### src/rtl/serial_frame_pkg.sv
// Shared frame definitions for the serial link.
// Used by both the serializer and the receiver.
package serial_frame_pkg;

  localparam int   ADDR_W     = 7;
  localparam int   DATA_W     = 8;
  localparam int   FRAME_BITS = 19;
  localparam logic IDLE_LVL   = 1'b1;

  typedef enum logic [2:0] {
    IDLE,
    ADDR,
    ACK1,
    DATA,
    ACK2,
    STOP
  } rx_state_t;

endpackage

### src/rtl/sync_edge_detect.sv
// InD/InC synchronizers plus InC rise pulse.
// Flops reset to the idle level so no edge follows reset.
import serial_frame_pkg::*;

module sync_edge_detect #(
  parameter int SYNC_STAGES = 2
) (
  input  logic clk_in,
  input  logic reset_n,
  input  logic d,
  input  logic c,
  output logic d_sync,
  output logic c_rise
);

  logic [SYNC_STAGES-1:0] d_q;
  logic [SYNC_STAGES-1:0] c_q;
  logic                   c_prev;

  // shift both lines through matching chains
  always_ff @(posedge clk_in or posedge reset_n) begin
    if (reset_n) begin
      d_q    <= {SYNC_STAGES{IDLE_LVL}};
      c_q    <= {SYNC_STAGES{IDLE_LVL}};
      c_prev <= IDLE_LVL;
    end else begin
      d_q    <= {d_q[SYNC_STAGES-2:0], d};
      c_q    <= {c_q[SYNC_STAGES-2:0], c};
      c_prev <= c_q[SYNC_STAGES-1];
    end
  end

  assign d_sync = d_q[SYNC_STAGES-1];
  assign c_rise = c_q[SYNC_STAGES-1] & ~c_prev;

endmodule

### src/rtl/serial_frame_receiver.sv
// Deserializes start/addr/ack/data/ack/stop frames into a
// single-entry valid/ready output register.
import serial_frame_pkg::*;

module serial_frame_receiver #(
  parameter int SYNC_STAGES = 2,
  parameter int TIMEOUT_CYC = 64,
  parameter int CHECK_STOP  = 1
) (
  input  logic              clk_in,
  input  logic              reset_n,
  input  logic              InD,
  input  logic              InC,
  input  logic              Ready,
  input  logic              Clr,
  output logic [ADDR_W-1:0] A_out,
  output logic [DATA_W-1:0] D_out,
  output logic              Valid,
  output logic              Err,
  output logic              Overrun,
  output logic              Busy
);

  localparam int   TW  = $clog2(TIMEOUT_CYC);
  localparam logic CHK = (CHECK_STOP != 0);

  rx_state_t         state;
  logic [3:0]        cnt;
  logic [TW-1:0]     tmo;
  logic [ADDR_W-1:0] a_sr;
  logic [DATA_W-1:0] d_sr;
  logic              bit_d;
  logic              bit_ev;
  logic              timeout;

  sync_edge_detect #(
    .SYNC_STAGES(SYNC_STAGES)
  ) u_sync (
    .clk_in (clk_in),
    .reset_n(reset_n),
    .d      (InD),
    .c      (InC),
    .d_sync (bit_d),
    .c_rise (bit_ev)
  );

  assign timeout = (state != IDLE) &&
                   (tmo == TW'(TIMEOUT_CYC - 1));

  // frame FSM, stall timer and output register
  always_ff @(posedge clk_in or posedge reset_n) begin
    if (reset_n) begin
      state   <= IDLE;
      cnt     <= '0;
      tmo     <= '0;
      a_sr    <= '0;
      d_sr    <= '0;
      A_out   <= '0;
      D_out   <= '0;
      Valid   <= 1'b0;
      Err     <= 1'b0;
      Overrun <= 1'b0;
      Busy    <= 1'b0;
    end else begin
      Err <= 1'b0;
      if (Clr)
        Overrun <= 1'b0;
      if (Valid && Ready)
        Valid <= 1'b0;
      if (timeout) begin
        state <= IDLE;
        Busy  <= 1'b0;
        Err   <= 1'b1;
        cnt   <= '0;
        tmo   <= '0;
      end else if (bit_ev) begin
        tmo <= '0;
        unique case (state)
          IDLE: begin
            if (!bit_d) begin
              state <= ADDR;
              Busy  <= 1'b1;
              cnt   <= '0;
            end
          end
          ADDR: begin
            a_sr <= {a_sr[ADDR_W-2:0], bit_d};
            if (cnt == 4'(ADDR_W - 1)) begin
              cnt   <= '0;
              state <= ACK1;
            end else begin
              cnt <= cnt + 4'd1;
            end
          end
          ACK1: state <= DATA;
          DATA: begin
            d_sr <= {d_sr[DATA_W-2:0], bit_d};
            if (cnt == 4'(DATA_W - 1)) begin
              cnt   <= '0;
              state <= ACK2;
            end else begin
              cnt <= cnt + 4'd1;
            end
          end
          ACK2: state <= STOP;
          STOP: begin
            state <= IDLE;
            Busy  <= 1'b0;
            if (CHK && bit_d) begin
              Err <= 1'b1;
            end else if (!Valid || Ready) begin
              A_out <= a_sr;
              D_out <= d_sr;
              Valid <= 1'b1;
            end else begin
              Overrun <= 1'b1;
            end
          end
          default: begin
            state <= IDLE;
            Busy  <= 1'b0;
          end
        endcase
      end else if (state != IDLE) begin
        tmo <= tmo + TW'(1);
      end
    end
  end

endmodule

### config.mk
export PLATFORM = ihp-sg13g2
export DESIGN_NAME = serial_frame_receiver
export DESIGN_NICKNAME = d
export VERILOG_FILES = /design/src/rtl/serial_frame_pkg.sv /design/src/rtl/sync_edge_detect.sv /design/src/rtl/serial_frame_receiver.sv
export SDC_FILE = /design/constraint.sdc
export NUM_CORES = 1
export LEC_CHECK = 0
export BUFFER_PORTS_ARGS = -buffer_cell sg13g2_buf_2
export CORE_MARGIN = 35
export CORE_UTILIZATION = 55
export CTS_BUF_LIST = sg13g2_buf_8
export CTS_CLUSTER_SIZE = 6
export DETAILED_ROUTE_END_ITERATION = 8
export PLACE_DENSITY_LB_ADDON = 0.08
export SYNTH_ARGS = -nofsm -noshare
export SYNTH_HDL_FRONTEND = slang
export SYNTH_HIERARCHICAL = 1
export SYNTH_SLANG_ARGS = --single-unit
export TNS_END_PERCENT = 10
### constraint.sdc
create_clock -name clk_in -period 1.7 [get_ports clk_in]
set_clock_uncertainty 0.05 [all_clocks]
set_input_delay 0.17 -clock clk_in [delete_from_list [all_inputs] [get_ports clk_in]]
set_output_delay 0.17 -clock clk_in [all_outputs]
set_load 0.01 [all_outputs]
==> results.tsv, run 1 <==
metric	value	unit
routed_wl	6190	um
cts_hold_buffers	0	
n_antenna_cell	0	
clk_pin_slew	30	ps
slew_headroom	83.4	%
ys_seq_area_share	62.2	%
synth_area_leaders	dfrbpq_1, mux2_1, o21ai_1, a21oi_1, nor2_1	
finalPower	3.44	mW
synthMuxAreaShare	13.3	%
setup_slack	246	ps
netlist_instances	189	
synth-seq-cells	52	
worst_setup_path_start_kind	flop	
hpwl	4750	um
die_h	156	um
slowest_stage	nand4_1	
ant_nets	0	
gp_congestion	0.484	
antenna_found_initial	0	
h-tree-depth	3	
layout_worst_path_cycle_share	85.6	%
syn_area	4100	sq um
wl_metal3	2480	um
drv_cap	0	
cts_buffers	9	
io_buffers	24	
path_class	reg -> reg	
final_cells	232	
r2r_cells	6	
post_cts_resized	0	
worstSetupEndpointType	flop	
post-place-ws	261	ps
fin_setup_tns	0	ps
total_leakage_power	190	nW
yosysUniqueCellTypes	27	
post-route-min-period	1450	ps
finalSetupViolCount	0	
grt_max_degree	9	
track_usage	3.58	%
cts_setup_buffers	0	
drv_slew	0	
num-fill-cells	338	
seqCellArea	2550	sq um
grt_pass1_vias	1492	
area_growth	11.4	%
rows	22	
drv_fanout	0	
clock-sinks	52	
wl_per_cell	26.7	um
required	1710	ps
arrival	1460	ps
io_pins	25	
dieArea	24400	sq um
synth_area_leader_cell	dfrbpq_1	
ys_warn_count	4	
grt_remaining_overflow	0	
max_freq	0.688	GHz
avgViaCountPerCell	6.30	
holdPathStages	2	
synth-xor-area-share	2.13	%
synthSimpleGateAreaFrac	12.9	%
n_tap_cell	0	
routed-wl-metal4	141	um
critPathMaxStageDelay	240	ps
dpl.cell_count	219	
syn_nets	195	
cp_common_cell	nand4_1	
power.density	753	nW/um^2
dr_total_vias	1461	
multi_input_area	1400	sq um
coreArea	7150	sq um
initial_core_util	57.3	%
wirelength_metal2	3570	um
rsz0062_at_grt	false	
dr.pass1.iters	4	
clockRootBuffer	buf_8	
dieWidth	156	um
clockBufferDepth	2	
drc_errors	0	
synth_comb_area_leader	multiplexers	
irDropWorstVdd	0.00565	V
final_core_utilization	63.8	%
drive_gt1_share	18.1	%
grt_pass1_wl	9600	um
hold_viol	0	
synth.avg_cell_area	21.7	sq um
synth-compound-area-share	5.94	%
clock_latency	170	ps
cts_tree	done	
hold_path.class	in -> reg	
synth_top_area_share	62.2	%
nNetsFinal	236	
worst_pin_slew	416	ps
path_cells	nand4_1, or2_2, nand4_1, nand2b_1, buf_1, mux2_1	
initialDrtViolationCount	126	
status	completed	
worstPathMaxFanout	8	
power breakdown:
part | internal (mW) | switching, mW | total (mW)
Combinational | 0.267 | 0.271 | 0.538
Sequential | 2.06 | 0.159 | 2.22
Clock | 0.396 | 0.280 | 0.677
Total | 2.73 | 0.710 | 3.44
placed cells by master, fill, tap and decap left out, types with 2 or more instances in the layout:
master and n:
nor2_1 11, nand2b_1 8, a22oi_1 2, dfrbpq_1 52, or2_1 2, nand2_1 9
buf_8 9, mux2_1 30, buf_1 10, buf_2 26, nor2b_1 6, xor2_1 5
a21oi_1 9, nand3_1 4, and2_1 2, o21ai_1 11, inv_1 14, nand4_1 4
a21o_1 2, nor2_2 2, nor3_1 7
per-layer routing:
layer / vias to the layer above / GRT usage [%] / share of wire (%)
Metal5: - / 0 / 0
Metal4: 0 / 0 / 2.3
Metal3: 37 / 5.08 / 40
Metal2: 654 / 9.74 / 58
Metal1: 770 / - / -
path summary, 6_finish.rpt:
check | startpoint | end | slack (ps)
max in group asynchronous | reset_n | D_out[4]$_DFFE_PP0P_ | 860
hold reg to reg | u_sync/d_q[0]$_DFF_PP1_ | u_sync/d_q[1]$_DFF_PP1_ | 140
min in group asynchronous | reset_n | u_sync/d_q[1]$_DFF_PP1_ | 250
setup / recovery | tmo[1]$_DFFE_PP0P_ | A_out[6]$_DFFE_PP0P_ | 250
setup reg to reg | tmo[1]$_DFFE_PP0P_ | A_out[6]$_DFFE_PP0P_ | 250
hold / removal | InD | u_sync/d_q[0]$_DFF_PP1_ | 50
layout make-up:
| type | instances | share of cell area, % |
|---|---|---|
| Multi-Input combinational cell | 120 | 30.7 |
| Sequential cell | 52 | 55.8 |
| Clock buffer | 9 | 4.65 |
| Timing Repair Buffer | 37 | 7.08 |
| Inverter | 10 | 1.19 |
| Clock inverter | 4 | 0.477 |
through the flow:
stage	hold WS, ps	area (sq um)
floorplan	134	4100
global placement	141	4330
detailed placement	138	4330
CTS	48.7	4560
global route	44.9	4560
finish	54.5	4560
Yosys cell counts (all sizes together):
library cell and n:
xor2 5, nand2b 9, nand3 4, mux2 30
a221oi 1, a22oi 2, dfrbpq 52, and2 2
o21ai 11, xnor2 1, inv 10, or2 3
a21o 2, a21oi 9, nor2b 7, nand2 9
nor3 8, nand4 4, nor2 13, buf 7
registers in the layout, summed over array words and instances, names as in the netlist, 2 cells and up:
name	count
state	3
tmo	6
u_sync/d_q	2
A_out	7
a_sr	7
D_out	8
cnt	4
u_sync/c_q	2
d_sr	8
cells by family (layout without fill, tap and decap cells):
kind of cell	Yosys count	in the layout
multiplexers	30	30
XOR/XNOR	6	6
AO/OA/AOI/OAI	25	25
buffers and inverters	17	60
AND/OR/NAND/NOR	59	59
flip-flops	52	52
worst max-delay path, delay by kind of cell, from the launching register on:
kind / cells / cell delay (ps)
muxes: 1 / 210
DFF: 1 / 230
buffers and inverters: 1 / 210
and+or+nand+nor: 4 / 640
Note: power is estimated with default switching activity, not from simulation.
==> run 2: changes to the inputs <==
ABC_AREA = 1   (was unset)
==> run 2 against run 1 <==
  * Area after synthesis up 4.9%
  * Clock power about the same
  * Via count grew 17%
  * Sequential cell count did not move
  * Critical path depth did not move
  * Fmax increased by 8.1%
  * Worst setup slack better by 110 ps
  * Clock-buffer cell count stayed put
  * Hold slack improved by 1.1 ps
  * Highest routed layer unchanged
==> results.tsv, run 2 <==
metric	value	unit	change
initialDrtViolationCount	79		-37%
hpwl	5020	um	+5.7%
clk_pin_slew	30	ps	about the same
path_class	reg -> reg		
hold_path.class	in -> reg		
initial_core_util	58.5	%	+1.2 points
num-fill-cells	379		+12%
ys.flop_type	dfrbpq_1		
synth.avg_cell_area	16.3	sq um	-25%
layout_worst_path_cycle_share	79.1	%	-6.4 points
r2r_cells	6		unchanged
reg2reg_to	A_out[4]$_DFFE_PP0P_		
irDropWorstVdd	0.00380	V	-33%
netlist_instances	263		+39%
dieWidth	158	um	+1.3%
grt_pass1_wl	10200	um	+5.9%
pwr-share-comb	14.8	%	-0.8 points
cts_buffers	9		unchanged
routed-wl-metal4	75	um	-47%
clockBufferDepth	2		unchanged
sequentialPowerShare	63.9	%	-0.8 points
routed_wl	6500	um	+5.0%
reg.largest.list	D_out x8, d_sr x8		
synth-seq-cells	52		unchanged
status	completed		
crit_end	A_out[4]$_DFFE_PP0P_		
worstSetupStartpoint	state[1]$_DFFE_PP0P_		
clock-sinks	52		unchanged
rrSetupSlack	350	ps	+110 ps
finalSetupViolCount	0		unchanged
yosysUniqueCellTypes	20		-26%
max_freq	0.743	GHz	+8.1%
area_growth	10.1	%	
coreArea	7340	sq um	+2.8%
n_antenna_cell	0		unchanged
final_core_utilization	64.4	%	+0.54 points
io_pins	25		unchanged
wirelength_metal2	3370	um	-5.5%
p_sw	0.670	mW	-5.7%
drc_errors	0		unchanged
ys_seq_area_share	59.3	%	-2.9 points
syn_area	4300	sq um	+4.9%
wl_per_cell	20.9	um	-22%
synthTopCellsByCount	nand2_1, dfrbpq_1, inv_1		
synth_area_leaders	dfrbpq_1, nand2_1, o21ai_1, inv_1, buf_8		
drv_slew	0		unchanged
worstSetupEndpointType	flop		
nNetsFinal	315		+33%
syn_nets	269		+38%
avgViaCountPerCell	5.50		-13%
power.density	675	nW/um^2	-10%
required	1690	ps	-20 ps
track_usage	3.68	%	+0.096 points
slew_headroom	86.8	%	+3.4 points
grt_max_degree	9		unchanged
clockRootBuffer	buf_8		
worst_setup_path_start_kind	flop		
wl_metal3	3050	um	+23%
die_h	158	um	+1.3%
io_buffers	24		unchanged
synth.most_common_cell	nand2_1		
ant_nets	0		unchanged
internal_power	2.52	mW	-7.5%
reg2reg_from	state[1]$_DFFE_PP0P_		
n_tap_cell	0		unchanged
synth_area_leader_cell	dfrbpq_1		
grt_pass1_vias	1707		+14%
placed_area	4490	sq um	+3.9%
p_clk_share	21.3	%	+1.6 points
cts_hold_buffers	0		unchanged
h-tree-depth	3		unchanged
gp_congestion	0.494		+2.0%
layout_common_cells	nand2_1, dfrbpq_1, inv_1, o21ai_1, buf_2		
antenna_found_initial	0		unchanged
hold_viol	0		unchanged
drv_cap	0		unchanged
drive_gt1_share	13.5	%	-4.6 points
dr.max_layer_used	Metal4		
drv_fanout	0		unchanged
design_area	4730	sq um	+3.7%
dr.pass1.iters	4		unchanged
p_sw_share	21.0	%	+0.32 points
total_leakage_power	185	nW	-2.6%
final_common_cell	nand2_1		
ys_warn_count	4		unchanged
post-route-min-period	1350	ps	-109 ps
cts_tree	done		
worst_pin_slew	330	ps	-86.5 ps
rsz0062_at_grt	false		
synth_top_area_share	59.3	%	-2.9 points
worstPathMaxFanout	8		unchanged
dieArea	25100	sq um	+2.7%
clock_latency	170	ps	about the same
cts_setup_buffers	0		unchanged
dr_total_vias	1711		+17%
rows	22		unchanged
post_cts_resized	0		unchanged
fin_setup_tns	0	ps	unchanged
grt_remaining_overflow	0		unchanged
arrival	1340	ps	-120 ps
-- run 2: changes by cell type after synthesis, moves of 4 or more --
cell,before,now
buf_1,4,0
buf_8,2,6
inv_1,10,37
mux2_1,30,0
nand2_1,9,70
nand2b_1,8,2
nand3_1,4,15
o21ai_1,11,35
xor2_1,5,1
-- run 2: critical path, cell delays in order, from the launching register on --
cell and delay, ps:
dfrbpq_1 240, nor2_2 90, nand2_2 90, nand3_1 120, nand3_1 320, buf_2 200
o21ai_1 90
-- run 2: worst min path at each step --
stage	depth (start not counted)	startpoint	endpoint	slack (ps)
after floorplan	0	u_sync/c_q[0]$_DFF_PP1_	u_sync/c_q[1]$_DFF_PP1_	130
after global placement	0	u_sync/d_q[0]$_DFF_PP1_	u_sync/d_q[1]$_DFF_PP1_	130
after detailed placement	0	u_sync/c_q[0]$_DFF_PP1_	u_sync/c_q[1]$_DFF_PP1_	140
after CTS	2	InC	u_sync/c_q[0]$_DFF_PP1_	50
after global routing	2	InD	u_sync/d_q[0]$_DFF_PP1_	40
final	2	InC	u_sync/c_q[0]$_DFF_PP1_	60
-- run 2: power by group through the flow --
stage          Combinational (mW)  Sequential (mW)  Clock [mW]
4_1_cts                     0.477             2.04       0.696
3_3_place_gp                0.462             2.05           0
3_5_place_dp                0.473             2.06           0
2_1_floorplan               0.356             2.04           0
6_report                    0.471             2.04       0.680
5_1_grt                     0.539             2.06       0.738
-- run 2: cell families (layout without fill, tap and decap cells) --
kind of cell | count (synthesis) | in the layout | synth area share, %
AO/OA/AOI/OAI | 41 | 41 | 8.66
flip-flops | 52 | 52 | 59.3
XOR/XNOR | 3 | 3 | 1.01
buffers and inverters | 49 | 97 | 9.29
AND/OR/NAND/NOR | 118 | 118 | 21.7
-- run 2: per-stage QoR --
| step | worst slack (ps) | hold WS [ps] | std cells | total power, mW |
|---|---|---|---|---|
| after floorplan | 451 | 134 | 263 | 2.39 |
| after global placement | 377 | 134 | 298 | 2.51 |
| after detailed placement | 366 | 140 | 298 | 2.53 |
| after CTS | 351 | 47.0 | 311 | 3.21 |
| after global routing | 221 | 43.8 | 311 | 3.34 |
| final | 355 | 55.6 | 311 | 3.19 |
-- run 2: final cells by class --
cell class                      count  area [sq um]  share of cell area, %
Sequential cell                    52          2550                   53.9
Clock inverter                      4          21.8                  0.460
Multi-Input combinational cell    162          1350                   28.5
Clock buffer                        9           212                   4.49
Inverter                           39           216                   4.57
Timing Repair Buffer               45           381                   8.06
-- run 2: routing by layer --
layer / GRT usage [%] / up-vias
Metal4: 0 / 0
Metal3: 6.40 / 18
Metal2: 8.50 / 730
Metal5: 0 / -
Metal1: - / 963
==> run 3: changes to the inputs <==
CORE_UTILIZATION = 53   (was 55)
clock period = 1.2 ns   (was 1.7 ns; I/O delays follow)
==> run 3 against run 2 <==
  * Sequential share of layout area down 2.2 points
  * Final area increased by 4.4%
  * Clock-buffer cell count did not move
  * Cell count grew 5.1%
  * Sequential cell count did not move
  * Combinational power increased by 56%
  * Largest cell class unchanged
  * Die area up 2.1%
==> results.tsv, run 3 (synthesis gave the netlist of run 2 again) <==
metric	value	unit	change
status	completed		
routed_wl	6340	um	-2.5%
routed-wl-metal4	35	um	-53%
drive_gt1_share	18.7	%	+5.1 points
cts_tree	done		
dpl.cell_count	309		+3.7%
final_cells	327		+5.1%
seqCellArea	2550	sq um	about the same
clockBufferDepth	2		unchanged
final_core_utilization	63.3	%	-1.1 points
wl_per_cell	19.4	um	-7.3%
dr.max_layer_used	Metal4		
grt_max_degree	9		unchanged
worstSetupEndpointType	flop		
io_buffers	24		unchanged
grt_pass1_vias	1757		+2.9%
antenna_found_initial	0		unchanged
reg2reg_from	tmo[0]$_DFFE_PP0P_		
drv_fanout	0		unchanged
post-route-min-period	1120	ps	-229 ps
fin_setup_tns	0	ps	unchanged
grt_remaining_overflow	0		unchanged
worstSetupStartpoint	tmo[0]$_DFFE_PP0P_		
io_pins	25		unchanged
area_growth	14.9	%	
placed_area	4600	sq um	+2.3%
num-fill-cells	391		+3.2%
n_tap_cell	0		unchanged
arrival	1110	ps	-230 ps
max_freq	0.896	GHz	+21%
rows	23		+4.5%
dr.pass1.iters	4		unchanged
clock-sinks	52		unchanged
hold_slack	80.6	ps	+25.0 ps
reg.largest.list	D_out x8, d_sr x8		
drc_errors	0		unchanged
dieWidth	160	um	+1.0%
track_usage	3.42	%	-0.26 points
grt_pass1_wl	10100	um	-0.92%
worstPathMaxFanout	8		unchanged
wirelength_metal2	3230	um	-4.3%
coreArea	7800	sq um	+6.2%
drv_cap	0		unchanged
power.density	926	nW/um^2	+37%
gp_congestion	0.493		-0.30%
final_common_cell	nand2_1		
nNetsFinal	331		+5.1%
total_leakage_power	209	nW	+13%
initial_core_util	55.1	%	-3.4 points
irDropWorstVdd	0.00636	V	+67%
multi_input_area	1370	sq um	+1.3%
finalSetupViolCount	0		unchanged
worst_setup_path_start_kind	flop		
dieArea	25600	sq um	+2.1%
hold_path.class	in -> reg		
n_antenna_cell	0		unchanged
hold_viol	0		unchanged
layout_common_cells	nand2_1, dfrbpq_1, inv_1, o21ai_1, buf_2		
die_h	160	um	+1.0%
layout_worst_path_cycle_share	93.0	%	+14 points
wl_metal3	3070	um	+0.69%
clk_pin_slew	30	ps	about the same
path_class	reg -> reg		
worst_pin_slew	207	ps	-123 ps
design_area	4940	sq um	+4.4%
hpwl	4870	um	-3.0%
dr_total_vias	1749		+2.2%
slew_headroom	91.7	%	+4.9 points
cts_buffers	9		unchanged
h-tree-depth	3		unchanged
avgViaCountPerCell	5.35		-2.8%
initialDrtViolationCount	85		+7.6%
hp-start	Clr		
required	1200	ps	-490 ps
ant_nets	0		unchanged
clock_latency	170	ps	about the same
drv_slew	0		unchanged
rsz0062_at_grt	true		
clockRootBuffer	buf_8		
-- run 3: final cells by class --
| class | instances | area share [%] |
|---|---|---|
| clock inverters | 4 | 0.441 |
| repair buffers | 61 | 11.5 |
| multi-input cells | 162 | 27.7 |
| clock buffers | 9 | 4.30 |
| inverters | 39 | 4.41 |
| flip-flops and latches | 52 | 51.6 |
-- run 3: repair_timing --
| action | CTS | global route |
|---|---|---|
| hold buffers | 2 | 0 |
| resized for setup | 0 | 14 |
| endpoints found under the hold margin | 2 | 0 |
| setup endpoints to repair | 2 | 33 |
| pin swaps | 1 | 7 |
| setup buffers | 1 | 2 |
-- run 3: critical path, stage by stage, from the launching register on --
cell and delay [ps]:
dfrbpq_1 200, nand2_2 80, nor2_2 70, nand3_1 100
buf_4 110, nand3_1 60, buf_8 90, buf_2 110
nand2_1 70, o21ai_1 50
-- run 3: where the power goes --
group	total [mW]	switching, mW	internal, mW
Combinational	0.735	0.434	0.301
Sequential	2.88	0.126	2.76
Clock	0.955	0.393	0.561
Total	4.57	0.953	3.62
-- run 3: per-layer routing --
metal   track usage (%)  up-vias
Metal1                -      994
Metal2             7.60      743
Metal3             6.18       12
Metal4                0        0
Metal5                0        -
-- run 3: final timing paths --
path / end / slack [ps] / depth (start not counted)
worst max-delay path: D_out[0]$_DFFE_PP0P_ / 80 / 9
worst max register to register: D_out[0]$_DFFE_PP0P_ / 80 / 9
min in group asynchronous: u_sync/d_q[0]$_DFF_PP1_ / 200 / 2
worst min register to register: u_sync/d_q[1]$_DFF_PP1_ / 150 / 0
worst min-delay path: Overrun$_DFF_PP0_ / 80 / 3
max in group asynchronous: a_sr[2]$_DFFE_PP0P_ / 500 / 4
-- run 3: stage by stage --
step | power, mW | setup slack [ps]
3_3_place_gp | 3.59 | 42.1
3_5_place_dp | 3.61 | -21.1
4_1_cts | 4.57 | 19.1
2_1_floorplan | 3.39 | 1.00
5_1_grt | 4.78 | -26.5
6_report | 4.57 | 84.0
